<file path="config.mk">
export PLATFORM = ihp-sg13g2
export DESIGN_NAME = frame_buffer_arbiter
export DESIGN_NICKNAME = d
export VERILOG_FILES = /design/src/rtl/frame_buffer_arbiter.sv
export SDC_FILE = /design/constraint.sdc
export NUM_CORES = 1
export LEC_CHECK = 0
export BUFFER_PORTS_ARGS = -buffer_cell sg13g2_buf_2
export CAP_MARGIN = 0
export CORE_AREA = 20 20 95 98
export DETAILED_ROUTE_END_ITERATION = 8
export DIE_AREA = 0 0 115 118
export PLACE_DENSITY_LB_ADDON = 0.25
export SYNTH_ARGS = -nofsm -noshare
export SYNTH_HDL_FRONTEND = slang
export SYNTH_SLANG_ARGS = --single-unit
</file>
<file path="constraint.sdc">
create_clock -name clk -period 1.3 [get_ports clk]
set_input_delay 0.39 -clock clk [delete_from_list [all_inputs] [get_ports clk]]
set_output_delay 0.39 -clock clk [all_outputs]
set_load 0.01 [all_outputs]
</file>
<file path="src/rtl/frame_buffer_arbiter.sv">
// frame_buffer_arbiter: ping-pong write steering and display buffer swap control
module frame_buffer_arbiter #(
    parameter int ADDR_W = 10,
    parameter int DEPTH  = 640,
    parameter int DATA_W = 24
) (
    input  logic              clk,
    input  logic              reset,
    input  logic              host_valid,
    input  logic [DATA_W-1:0] host_data,
    input  logic              host_last,
    output logic              host_ready,
    input  logic              frame_done,
    output logic              we0,
    output logic              we1,
    output logic [ADDR_W-1:0] waddr,
    output logic [DATA_W-1:0] wdata,
    output logic              rd_sel,
    output logic              display_en,
    output logic              swap,
    output logic [7:0]        repeat_cnt,
    output logic              err_len
);
    typedef enum logic [1:0] {INIT, RUN, WAIT} state_t;
    state_t state;
    logic accept, at_end, complete;
    assign host_ready = !reset && state != WAIT;
    assign accept     = host_valid && host_ready;
    assign at_end     = waddr == ADDR_W'(DEPTH - 1);
    assign complete   = accept && (host_last || at_end);
    assign we0        = accept && (state == INIT || rd_sel);
    assign we1        = accept && state != INIT && !rd_sel;
    assign wdata      = host_data;
    always_ff @(posedge clk) begin
        if (reset) begin
            state      <= INIT;
            rd_sel     <= 1'b0;
            waddr      <= '0;
            display_en <= 1'b0;
            swap       <= 1'b0;
            repeat_cnt <= 8'd0;
            err_len    <= 1'b0;
        end else begin
            swap <= 1'b0;
            if (complete && host_last != at_end) err_len <= 1'b1;
            case (state)
                INIT: begin
                    if (complete) begin
                        state      <= RUN;
                        display_en <= 1'b1;
                        rd_sel     <= 1'b0;
                        waddr      <= '0;
                    end else if (accept) waddr <= waddr + 1'b1;
                end
                RUN: begin
                    if (complete) begin
                        waddr <= '0;
                        if (frame_done) begin
                            rd_sel <= ~rd_sel;
                            swap   <= 1'b1;
                        end else state <= WAIT;
                    end else begin
                        if (accept) waddr <= waddr + 1'b1;
                        if (frame_done && repeat_cnt != 8'hff) repeat_cnt <= repeat_cnt + 8'd1;
                    end
                end
                WAIT: begin
                    if (frame_done) begin
                        rd_sel <= ~rd_sel;
                        swap   <= 1'b1;
                        state  <= RUN;
                    end
                end
                default: state <= INIT;
            endcase
        end
    end
endmodule
</file>
# Yosys cells after proc, flatten, opt, wreduce, memory -nomap -nowiden
# Index checks and enable logic that the tools add are counted.
[word_totals]
reg_bits = 24
latch_bits = 0
mem_bits_rw = 0
romBits = 0
wordCells = 57
n_memories = 0
[classes]
addsub = 2
n_mul = 0
div = 0
magnitude_cmp = 0
eq_ne = 10
shift = 0
muxes = 14
bitwise_logic = 2
reduce_logical = 22
[op_table]
columns = ["operator", "n"]
rows = [
  ["$mux 10", 2],
  ["$add 10x1->10 const B", 1],
  ["$eq 10x10->1 const B", 1],
  ["$ne 2x2->1 const B", 5],
  ["$add 8x1->8 const B", 1],
  ["$logic_and 1x1->1", 8],
  ["$mux 2", 4],
  ["$ne 8x8->1 const B", 1],
  ["$pmux 2 s3", 1],
  ["$reduce_and 3->1", 2],
  ["$mux 1", 5],
  ["$reduce_and 2->1", 2],
  ["$reduce_and 4->1", 1],
  ["$reduce_bool 2->1", 2],
  ["$pmux 1 s3", 1],
  ["$reduce_bool 3->1", 1],
  ["$eq 2x1->1 const B", 1],
  ["$eq 2x2->1 const B", 1],
  ["$logic_not 1->1", 2],
  ["$logic_not 2->1", 1],
  ["$logic_or 1x1->1", 2],
  ["$not 1->1", 2],
  ["$pmux 1 s2", 1],
  ["$reduce_or 2->1", 1],
  ["$ne 1x1->1", 1],
]

# Longest topological paths before layout
# Gate-level depths: netlist (run 1).
[depth]
word_depth = 6
depth_mapped = 7
ltp_nobuf = 5

# Worst setup path after synthesis (run 1)
# No wires, ideal clock.
[synth_timing]
path_kind = "input-to-output"
startpoint = "input reset"
endpoint = "output host_ready"
arrival_time_ps = 776
required_ps = 910
slack_ps = 134
stages = 3
cell_sequence = "buf_1 -> buf_1 -> nor2_1"
[synth_between]
elab_chain_cells = 2
[synth_lines]
columns = ["element", "line", "rtl"]
rows = [
  ["from (decl)", "8", "input logic reset,"],
  ["$logic_not 1->1", "27", "assign host_ready = !reset && state != WAIT;"],
  ["$logic_and 1x1->1", "27", ""],
  ["to (decl)", "12", "output logic host_ready,"],
]
# Every way passes these cells.

# Final worst setup path (run 1)
[layout_timing]
startpoint = "input reset"
endpoint = "output we0"
[layout_between]
elab_chain_cells = 4
[layout_lines]
columns = ["element", "line", "rtl"]
rows = [
  ["$logic_not 1->1", "27", ""],
  ["$logic_and 1x1->1", "27", ""],
  ["$logic_and 1x1->1", "28", "assign accept = host_valid && host_ready;"],
  ["$logic_and 1x1->1", "31", "assign we0 = accept && (state == INIT || rd_sel);"],
  ["to (decl)", "14", "output logic we0,"],
]
# Every way passes these cells.

==> results.md, run 1 <==
Outcome:
- The flow ran to the end, and the final reports show no timing, DRC or antenna violations.

Floorplan:
- The number of core rows is 19.
- The I/O pin total is between 70 and 80.
- The region available for standard cell placement spans 0.00534 mm^2.
- The die is ~120 um wide.
- The overall die height is 118 um.
- The starting density of the core is 0.489.
- The design received a total of 0 well taps at floorplan.
- The floorplan die area is around 0.014 mm^2.

Synth:
- Of the total synthesized cell area, the portion taken by XOR and XNOR cells is 0.0556.
- The mean instance size in the synthesized netlist is between 10 and 15 um^2.
- The post-synthesis compound-gate area fraction is 0.131.
- The number of synthesis warnings is 1.
- The share of synthesized area spent on multiplexers is 0.00695.
- The total of flip-flops plus latches after synthesis is 24.
- Of the synthesized area, sequential elements account for 0.450.
- Synthesis produced around 180 cells.
- Of the total synthesized cell area, the portion taken by AND, OR, NAND and NOR gates is 0.233.
- The netlist area before placement is about 0.0026 mm^2.
- The dominant combinational cell family by area after synthesis is simple AND/OR/NAND/NOR gates.
- In this run, distinct cell masters in the synthesized netlist total 34.

Drt:
- After detailed routing, the total wire length is 4960 um.
- In this run the remaining antenna-violating nets after routing total 0.
- For this run, design rule violations remaining after detail routing come to 0.
- The iteration-0 DRC count of the detailed router is 58.
- Dividing the detail-routed wire length by the instance count gives 22.0 um.
- The first TritonRoute pass finished after 4 iterations.
- The number of vias per cell after detailed routing is about 5.6.
- The via count of the routed design is ~1300.

Worst setup path:
- The reg-to-reg setup timing slack is ~60 ps.
- The type of destination of the critical path is a primary output.
- The worst setup path is launched from a primary input.
- The data required time of the worst path is between 900 and 1000 ps.
- The critical path in this run is classified as in -> out.
- Data arrives at the worst endpoint at just under 900 ps.
- The peak fanout along the critical path is 3.

Placement:
- The congestion estimate from routability-driven global placement came to just under 0.5.
- The total of buffers placed on input and output ports is 29.
- Once detailed placement completed, the half-perimeter wirelength came to ~3800 um.

Global routing:
- The busiest layer in global routing is Metal2.
- The number of global-route vias before repair was between 1000 and 1500.
- The pin count of the biggest net entering global routing is 9.
- The routing usage on Metal2 is 0.128.
- For this run, the total global-route usage over all layers was measured as 0.0522.
- The number of antenna violations at the first check in global routing came to 0.
- The Metal3 usage in global routing is 0.0790.
- The first global-routing pass estimated 7770 um of wire.
- The total global routing overflow is 0.
- In the global route stage, Metal4 resource usage came out at 0.00723.

Power and ir drop:
- Summed over all cells, the static leakage comes to around 0.15 uW.
- The maximum resistive drop on vdd is around 3.4 mV.
- The sum of internal, switching and leakage power is approximately 1400 uW.
- In this run the power density over the cells is between 400 and 500 mW/mm^2.

Run:
- The tool flagged a number of max-cap violations equal to 0.

Layout:
- The number of nets in the finished design is approximately 260.
- The most common library cell in the layout ignoring fill and taps is buf_2.
- The relative area change from synthesis to final layout is 16.9%.
- In the layout the commonest cells are buf_2, tiehi, dfrbpq_1, buf_1, nor2_1.
- The fill cell instance count of the final layout is just over 300.
- Once layout is complete, the utilization of the core stands at 0.571.
- The total inserted antenna cells is 0.
- Of the cells placed in the final design, the portion with a size suffix greater than 1 is 0.200.

Min path:
- The min-delay analysis places its worst path in the category reg -> reg.

Clocking:
- The clock sink count is 24.
- After clock tree synthesis, the flow added hold-fix buffers numbering 0.
- Clock-pin slew was measured on the worst setup and hold paths at 40 ps.
- The H-tree level count is 2.
- The later pin in the worst-skew pair is clocked with a latency of around 190 ps.
- The maximum buffer depth of the clock tree is 2.
- The TritonCTS clock tree is built.
- CTS placed an instance of buf_4 at the clock tree root.
- The number of buffers added by the clock tree synthesis step is 5.

Timing:
- The shortest period the worst path allows is 1260 ps.
- The number of endpoints failing setup at the final stage is 0.
- The number of pins with negative max-slew slack in the final report is 0.
- At the pin with the least slew margin, the transition time is roughly 220 ps.
- Of the available clock period, the critical path in the final layout requires 0.969.
- Static timing analysis puts the maximum clock frequency at 793 MHz.
- Between clock sinks in the finished design, the worst skew comes to 1.14 ps.
- Setup total negative slack on the finished layout was measured at 0 ps.
- The worst-case headroom to the max-slew limit is 0.914.
- The count of endpoints failing hold in the final timing report is 0.
- The max-fanout violation count is 0.
==> per-layer routing <==
metal / up-vias / wire length [um]
Metal5: - / 0
Metal2: 552 / 2650
Metal3: 50 / 2080
Metal1: 660 / -
Metal4: 0 / 233
==> sequential cells by signal, indices dropped and copies added, names as in the netlist <==
signal and count:
state 2, swap 1, rd_sel 1, display_en 1, err_len 1, waddr 10
repeat_cnt 8
==> final timing paths <==
kind | from | endpoint | cells after the start
min | display_en | display_en | 2
min reg2reg | display_en | display_en | 2
max reg2reg | state[1] | repeat_cnt[2] | 7
max | reset | we0 | 6
==> final cells by class <==
| class | instances | area (um^2) | area share |
|---|---|---|---|
| Inverter | 13 | 70.8 | 0.0232 |
| Multi-Input combinational cell | 109 | 1140 | 0.373 |
| Timing Repair Buffer | 50 | 417 | 0.137 |
| Tie cell | 24 | 174 | 0.0571 |
| Clock buffer | 5 | 72.6 | 0.0238 |
| Sequential cell | 24 | 1180 | 0.386 |
==> Yosys cell counts (all sizes together) <==
master  number  area share
buf         30       0.093
dfrbpq      24        0.45
nor2        18       0.051
inv         13       0.027
nand2       13       0.036
a21o        11       0.054
a21oi       11       0.038
nand3        8       0.028
nor3         6       0.021
o21ai        5       0.017
xnor2        5       0.028
xor2         5       0.028
a221oi       4       0.022
and2         4       0.014
nor2b        4       0.015
and4         2       0.012
nand2b       2      0.0069
nand4        2      0.0083
nor4         2       0.013
or2          2      0.0076
and3         1      0.0049
mux2         1      0.0069
nand3b       1      0.0049
or3          1      0.0049
or4          1      0.0056
tiehi        1      0.0028
==> worst max-delay path: stages <==
cell and delay (ps):
buf_2 60, nand2b_2 120, nor2_2 100, o21ai_1 70, inv_1 50, buf_2 90
==> kinds of logic (layout without fill, tap and decap cells) <==
group	Yosys count	in the layout
other	1	24
buffers and inverters	43	68
flip-flops	24	24
AO/OA/AOI/OAI	31	31
multiplexers	1	1
XOR/XNOR	10	10
AND/OR/NAND/NOR	67	67
==> power breakdown <==
group / total, uW / internal (uW) / switching [uW]
Combinational: 82.7 / 31.7 / 51.0
Sequential: 1020 / 1010 / 7.44
Clock: 297 / 142 / 155
==> timing repair <==
action                     in CTS  in global routing
setup endpoints to repair       1                  7
resized for setup               0                  5
setup buffers                   1                  2
cloned                          0                  0
pin swaps                       0                  2
==> metrics by stage <==
step                      hold slack, ps  area (um^2)  worst slack [ps]  cells
after floorplan                      287         2780               134    200
after global placement               276         2930              11.6    217
after detailed placement             275         2930             -46.2    217
after CTS                            288         3010              26.3    223
after global routing                 310         3050             -25.7    225
final                                285         3050              39.7    225
Note: power is estimated with default switching activity, not from simulation.
==> run 2, diff against run 1 <==
- CORE_AREA: 20 20 95 98 -> 20 20 99 94
- DIE_AREA: 0 0 115 118 -> 0 0 119 114
==> run 2 against run 1 <==
Effect of this change: register-to-register slack improved by 30 ps; largest power group unchanged; highest routed layer unchanged; clock power hardly changed; global-route usage grew 0.065 points; sequential power hardly changed.
==> results.md, run 2 (synthesis gave the netlist of run 1 again) <==
Global routing:
- The combined global-route utilization of all metal layers came to 0.0528 (was 0.0522).
- The total global routing overflow is 0 (unchanged).
- The pin count of the biggest net entering global routing came to 9 (unchanged).
- The number of antenna violations at the first check in global routing was 0 (unchanged).
- The first-pass GRT wire length came to 7820 um (was 7770 um).
- The number of global-route vias before repair came to 1271 (was 1220).

Worst setup path:
- The peak fanout along the critical path was 4 (was 3).
- The path type of the worst setup path is in -> out (unchanged).
- The type of destination of the critical path is a primary output (unchanged).
- The critical path startpoint category is a primary input (unchanged).
- The data required time of the worst path came to 910 ps (about the same).
- The data arrival time of the worst path came to 880 ps (was 870 ps).

Floorplan:
- The overall die height is 114 um (was 118 um).
- The starting density of the core is 0.487 (was 0.489).
- The floorplan die area is 0.0136 mm^2 (about the same).
- The I/O pin total is 78 (unchanged).
- The number of core rows is 18 (was 19).
- The placeable core region is 0.00536 mm^2 (was 0.00534 mm^2).
- The die outline width came to 119 um (was 115 um).
- The tap cell count is 0 (unchanged).

Drt:
- The wire length after detailed routing is 4920 um (was 4960 um).
- The count of antenna-violating nets left after detailed routing is 0 (unchanged).
- The total DRC errors in the routed layout is 0 (unchanged).
- The first-pass detailed-route iteration total came to 4 (unchanged).
- The iteration-0 DRC count of the detailed router was 46 (was 58).
- The number of vias per cell after detailed routing was 5.45 (was 5.61).
- The routed length per placed instance is 21.9 um (was 22.0 um).
- The via count of the routed design is 1220 (was 1262).

Layout:
- The total inserted antenna cells is 0 (unchanged).
- Commonest cells after routing, fill and taps aside: buf_2, tiehi, dfrbpq_1, buf_1, nor2_1 (unchanged).
- The relative area change from synthesis to final layout was 16.1% (was 16.9%).
- The most common library cell in the layout ignoring fill and taps is buf_2 (unchanged).
- The register name with the most flops is waddr (unchanged).
- The number of nets in the finished design was 255 (was 256).
- Largest registers in the final layout: waddr: 10 flops, repeat_cnt: 8 flops, state: 2 flops (unchanged).
- The flip-flop count of the largest register, all copies and words added is 10 (unchanged).
- The share of layout cells above drive strength 1 is 0.192 (was 0.200).

Clocking:
- The clock sink count was 24 (unchanged).
- The clock latency at the later pin of the worst-skew pair was 190 ps (about the same).
- The H-tree level count is 2 (unchanged).
- The TritonCTS clock tree is built (unchanged).
- The number of buffers added by the clock tree synthesis step is 5 (unchanged).
- The clock tree root driver cell is buf_4 (unchanged).
- The maximum buffer depth of the clock tree is 2 (unchanged).
- The clock-pin slew reported for the worst setup and hold paths after clock tree synthesis was 40 ps (about the same).
- The number of post-CTS setup repair buffers is 0 (was 1).

Timing:
- The final clock period utilization by the worst path is 0.977 (was 0.969).
- The count of endpoints failing hold in the final timing report came to 0 (unchanged).
- The worst clock skew is 1.86 ps (was 1.14 ps).
- The setup slack after layout is 30.2 ps (was 39.7 ps).
- The minimum hold slack is 287 ps (was 285 ps).
- The number of endpoints failing setup at the final stage is 0 (unchanged).
- The setup total negative slack is 0 ps (unchanged).
- The shortest period the worst path allows was 1270 ps (was 1260 ps).
- The worst-case headroom to the max-slew limit is 0.920 (was 0.914).
- The number of pins with negative max-slew slack in the final report is 0 (unchanged).
- The pin slew with the least headroom to its limit came to 199 ps (was 216 ps).
- The maximum frequency from static timing analysis is 788 MHz (was 793 MHz).
- The max-fanout violation count is 0 (unchanged).
- Setup repair after global routing could not meet its margin everywhere.

Power and ir drop:
- The sum of internal, switching and leakage power is 1390 uW (was 1400 uW).
- The total power density per cell area is 460 mW/mm^2 (was 458 mW/mm^2).
- The static leakage is 0.155 uW (was 0.153 uW).
- The maximum resistive drop on vdd is 5.07 mV (was 3.44 mV).

Min path:
- The path class of the lowest-slack min-delay path was reg -> reg (unchanged).

Placement:
- The HPWL reported at the end of detailed placement is 3930 um (was 3830 um).
- The pre-CTS worst setup slack is -58.8 ps (was -46.2 ps).
- The final weighted congestion in routability-driven placement is 0.491 (was 0.482).
- The total of buffers placed on input and output ports is 29 (unchanged).

Outcome:
- Run status: finished clean (unchanged).

Run:
- The max capacitance violation total is 0 (unchanged).
[run 2: repair_timing]
item / 4_1_cts / 5_1_grt
gates resized for setup: 0 / 3
hold endpoints to repair: 0 / 0
hold buffers: 0 / 0
setup endpoints to repair: 0 / 7
[run 2: metrics by stage]
step / instance area [um^2] / util / std cells
2_1_floorplan: 2780 / - / 200
3_3_place_gp: 2940 / 0.550 / 219
3_5_place_dp: 2940 / 0.550 / 219
4_1_cts: 3020 / 0.563 / 224
5_1_grt: 3030 / 0.566 / 224
6_report: 3030 / 0.566 / 224
[run 2: path summary, 6_finish.rpt]
| check | cells after the start | slack [ps] | start | end |
|---|---|---|---|---|
| worst max-delay path | 6 | 30 | reset | we0 |
| worst min-delay path | 2 | 290 | display_en | display_en |
| worst max register to register | 6 | 90 | waddr[0] | repeat_cnt[1] |
| worst min register to register | 2 | 290 | display_en | display_en |
[run 2: layer usage]
layer | GRT usage | vias up | routed length, um
Metal4 | 0.00547 | 0 | 146
Metal3 | 0.0733 | 43 | 1950
Metal2 | 0.144 | 518 | 2820
Metal1 | - | 659 | -
Metal5 | 0 | - | 0
[run 2: layout make-up]
| class | instances | area (um^2) |
|---|---|---|
| clock buffers | 5 | 72.6 |
| fillers | 312 | 2320 |
| inverters | 13 | 70.8 |
| multi-input cells | 109 | 1120 |
| flip-flops and latches | 24 | 1180 |
| tie cells | 24 | 174 |
| repair buffers | 49 | 412 |
[run 2: worst max-delay path, stage by stage]
cell	delay, ps
buf_2	60
nand2b_1	120
nor2_2	110
o21ai_1	80
inv_1	40
buf_2	80
[run 2: power by group]
group | total [uW] | internal, uW | switching (uW)
logic | 80.1 | 30.2 | 49.8
registers | 1020 | 1010 | 7.38
clock network | 297 | 142 | 155
==> run 3, diff against run 2 <==
- CORE_AREA: 20 20 99 94 -> 20 20 104 98
- DIE_AREA: 0 0 119 114 -> 0 0 124 118
- clock period: 1.3 -> 1.1 ns (I/O delays scaled with it)
==> run 3 against run 2 <==
Effect of this change: the run now ends with setup timing unresolved; clock-buffer cell count is the same; setup slack lost 84 ps; clock skew grew 1.1 ps; cell count grew 11%.
==> results.md, run 3 (synthesis gave the netlist of run 1 again) <==
Power and ir drop:
- The fraction of power consumed by the clock network came to 0.212 (was 0.213).
- The maximum resistive drop on vdd came to 3.51 mV (was 5.07 mV).
- The switching fraction of total power is 0.154 (was 0.152).
- The proportion of power drawn by combinational gates was 0.069 (was 0.057).
- The cell internal power dissipation was 1410 uW (was 1180 uW).
- The static leakage is 0.181 uW (was 0.155 uW).
- The total power density per cell area is 502 mW/mm^2 (was 460 mW/mm^2).
- The proportion of power drawn by flip-flops and latches came to 0.720 (was 0.730).
- The sum of internal, switching and leakage power is 1670 uW (was 1390 uW).
- The switching power is 256 uW (was 212 uW).

Timing:
- The final clock period utilization by the worst path is 1.05.
- The max-fanout violation count is 0 (unchanged).
- The number of pins with negative max-slew slack in the final report is 0 (unchanged).
- The worst clock skew came to 2.93 ps (was 1.86 ps).
- The worst-case headroom to the max-slew limit is 0.925 (was 0.920).
- The count of endpoints failing hold in the final timing report is 0 (unchanged).
- Setup repair after global routing missed its margin: true (unchanged).
- The setup total negative slack is -63.9 ps (was 0 ps).
- The maximum frequency from static timing analysis is 866 MHz.
- The pin slew with the least headroom to its limit was 188 ps (was 199 ps).
- The setup slack after layout is -54.1 ps (was 30.2 ps).
- The number of endpoints failing setup at the final stage was 3 (was 0).
- Counting I/O delays and the setup requirement, the final critical path takes between 1000 and 1500 ps.

Clocking:
- The clock tree root driver cell is buf_4 (unchanged).
- The maximum buffer depth of the clock tree is 2 (unchanged).
- The clock-pin slew reported for the worst setup and hold paths after clock tree synthesis is 40 ps (about the same).
- The clock sink count is 24 (unchanged).
- The TritonCTS clock tree is built (unchanged).
- The H-tree level count is 2 (unchanged).
- The clock latency at the later pin of the worst-skew pair is 190 ps (about the same).
- The number of buffers added by the clock tree synthesis step came to 5 (unchanged).

Layout:
- The share of layout cells above drive strength 1 is 0.281 (was 0.192).
- The relative area change from synthesis to final layout is 27.1% (was 16.1%).
- Commonest cells after routing, fill and taps aside: buf_2, buf_1, tiehi, dfrbpq_1, nor2_1 (was buf_2, tiehi, dfrbpq_1, buf_1, nor2_1).
- Largest registers in the final layout: waddr: 10 flops, repeat_cnt: 8 flops, state: 2 flops (unchanged).
- The register name with the most flops is waddr (unchanged).
- The total inserted antenna cells was 0 (unchanged).
- The end-of-flow core utilization came to 0.553 (was 0.566).
- The most common library cell in the layout ignoring fill and taps is buf_2 (unchanged).
- The flip-flop count of the largest register, all copies and words added came to 10 (unchanged).
- The number of nets in the finished design is 280 (was 255).
- The final cell count without fillers came to 249 (was 224).

Global routing:
- The busiest layer in global routing is Metal2 (unchanged).
- The combined global-route utilization of all metal layers was 0.0500 (was 0.0528).
- The routing usage on Metal2 is 0.131 (was 0.144).
- The number of global-route vias before repair is 1370 (was 1271).
- The first-pass GRT wire length is 8340 um (was 7820 um).
- The pin count of the biggest net entering global routing is 9 (unchanged).
- The number of antenna violations at the first check in global routing came to 0 (unchanged).
- The total global routing overflow is 0 (unchanged).
- The Metal3 usage in global routing was 0.0693 (was 0.0733).
- The global-route track usage on Metal4 is 0.00899 (was 0.00547).

Drt:
- The total routed wire length on the Metal2 layer is 2880 um (was 2820 um).
- The routed length per placed instance is 20.9 um (was 21.9 um).
- The wire length on Metal4 is 260 um (was 146 um).
- The wire length after detailed routing is 5200 um (was 4920 um).
- The via count of the routed design is 1323 (was 1220).
- The number of vias per cell after detailed routing is 5.31 (was 5.45).
- The first-pass detailed-route iteration total came to 4 (unchanged).
- The iteration-0 DRC count of the detailed router came to 74 (was 46).
- The total DRC errors in the routed layout came to 0 (unchanged).
- The count of antenna-violating nets left after detailed routing is 0 (unchanged).
- The Metal3 wire length was 2060 um (was 1950 um).

Placement:
- The total of buffers placed on input and output ports is 29 (unchanged).
- The HPWL reported at the end of detailed placement is 4030 um (was 3930 um).
- The number of placed instances, taps included is 237 (was 219).
- The final weighted congestion in routability-driven placement is 0.482 (was 0.491).
- The pre-CTS worst setup slack was -178 ps (was -58.8 ps).

Worst setup path:
- The critical path startpoint category is a primary input (unchanged).
- The total stage count of the critical path was 7 (was 6).
- The worst stage delay on the critical path came to 110 ps (was 120 ps).
- The type of destination of the critical path is a primary output (unchanged).
- The path type of the worst setup path was in -> out (unchanged).
- Critical Path, Cell by Cell: buf_8 -> nand2b_2 -> nor2_2 -> buf_2 -> o21ai_1 -> inv_1 -> buf_2 (was buf_2 -> nand2b_1 -> nor2_2 -> o21ai_1 -> inv_1 -> buf_2).
- The worst path buffer plus inverter count was 4 (was 3).
- The data required time of the worst path is 770 ps (was 910 ps).
- The most frequent cell on the critical path is buf_2 (unchanged).
- The data arrival time of the worst path is 820 ps (was 880 ps).
- The critical-path cell with the highest stage delay is nand2b_2 (was nand2b_1).
- The cell family with the largest share of critical-path delay is buffers and inverters (was simple AND/OR/NAND/NOR gates).
- The peak fanout along the critical path is 3 (was 4).
- The cell depth of the worst flop-to-flop path came to 7 (was 6).

Floorplan:
- The I/O pin total came to 78 (unchanged).
- The overall die height is 118 um (was 114 um).
- The number of core rows is 19 (was 18).
- The floorplan die area was 0.0146 mm^2 (was 0.0136 mm^2).
- The starting density of the core is 0.435 (was 0.487).
- The die outline width came to 124 um (was 119 um).
- The tap cell count was 0 (unchanged).
- The placeable core region came to 0.00600 mm^2 (was 0.00536 mm^2).

Min path:
- The hold-critical path depth came to 2 (unchanged).
- The path class of the lowest-slack min-delay path was reg -> reg (unchanged).

Outcome:
- Run status: finished with violations (was finished clean).
- The checks that failed: setup timing.

Run:
- The max capacitance violation total is 0 (unchanged).
[run 3: through the flow]
step                      hold slack (ps)  cell area [um^2]
after CTS                             299              3240
after global routing                  317              3320
after global placement                282              3080
after floorplan                       287              2780
final                                 292              3320
after detailed placement              286              3080
[run 3: worst min-delay path, cell delays in order, from the launching register on]
cell and delay (ps):
dfrbpq_1 190, a21oi_1 40, nor2_1 30
[run 3: area by class of cell]
cell class | count | area (um^2)
inverters | 13 | 72.6
repair buffers | 74 | 630
clock buffers | 5 | 72.6
multi-input cells | 109 | 1190
flip-flops and latches | 24 | 1180
tie cells | 24 | 174
fillers | 349 | 2680
[run 3: worst paths after layout]
kind | startpoint | to | slack [ps]
max | reset | we0 | -50
min | display_en | display_en | 290
max reg2reg | state[1] | repeat_cnt[2] | -10
min reg2reg | display_en | display_en | 290
[run 3: per-layer routing]
| metal | share of wire | vias to the layer above |
|---|---|---|
| Metal3 | 0.40 | 55 |
| Metal5 | 0 | - |
| Metal1 | - | 707 |
| Metal2 | 0.55 | 561 |
| Metal4 | 0.050 | 0 |
[run 3: power groups by stage]
stage	Combinational, uW	Clock, uW	Sequential (uW)
finish	114	352	1200
global route	127	395	1200
CTS	108	367	1200
detailed placement	102	0	1210
global placement	99.6	0	1210
floorplan	81.1	0	1220
[run 3: what timing repair did]
item,4_1_cts,5_1_grt
hold buffers,0,0
pin swaps,5,22
setup endpoints to repair,11,24
setup buffers,6,2
gates resized for setup,8,21
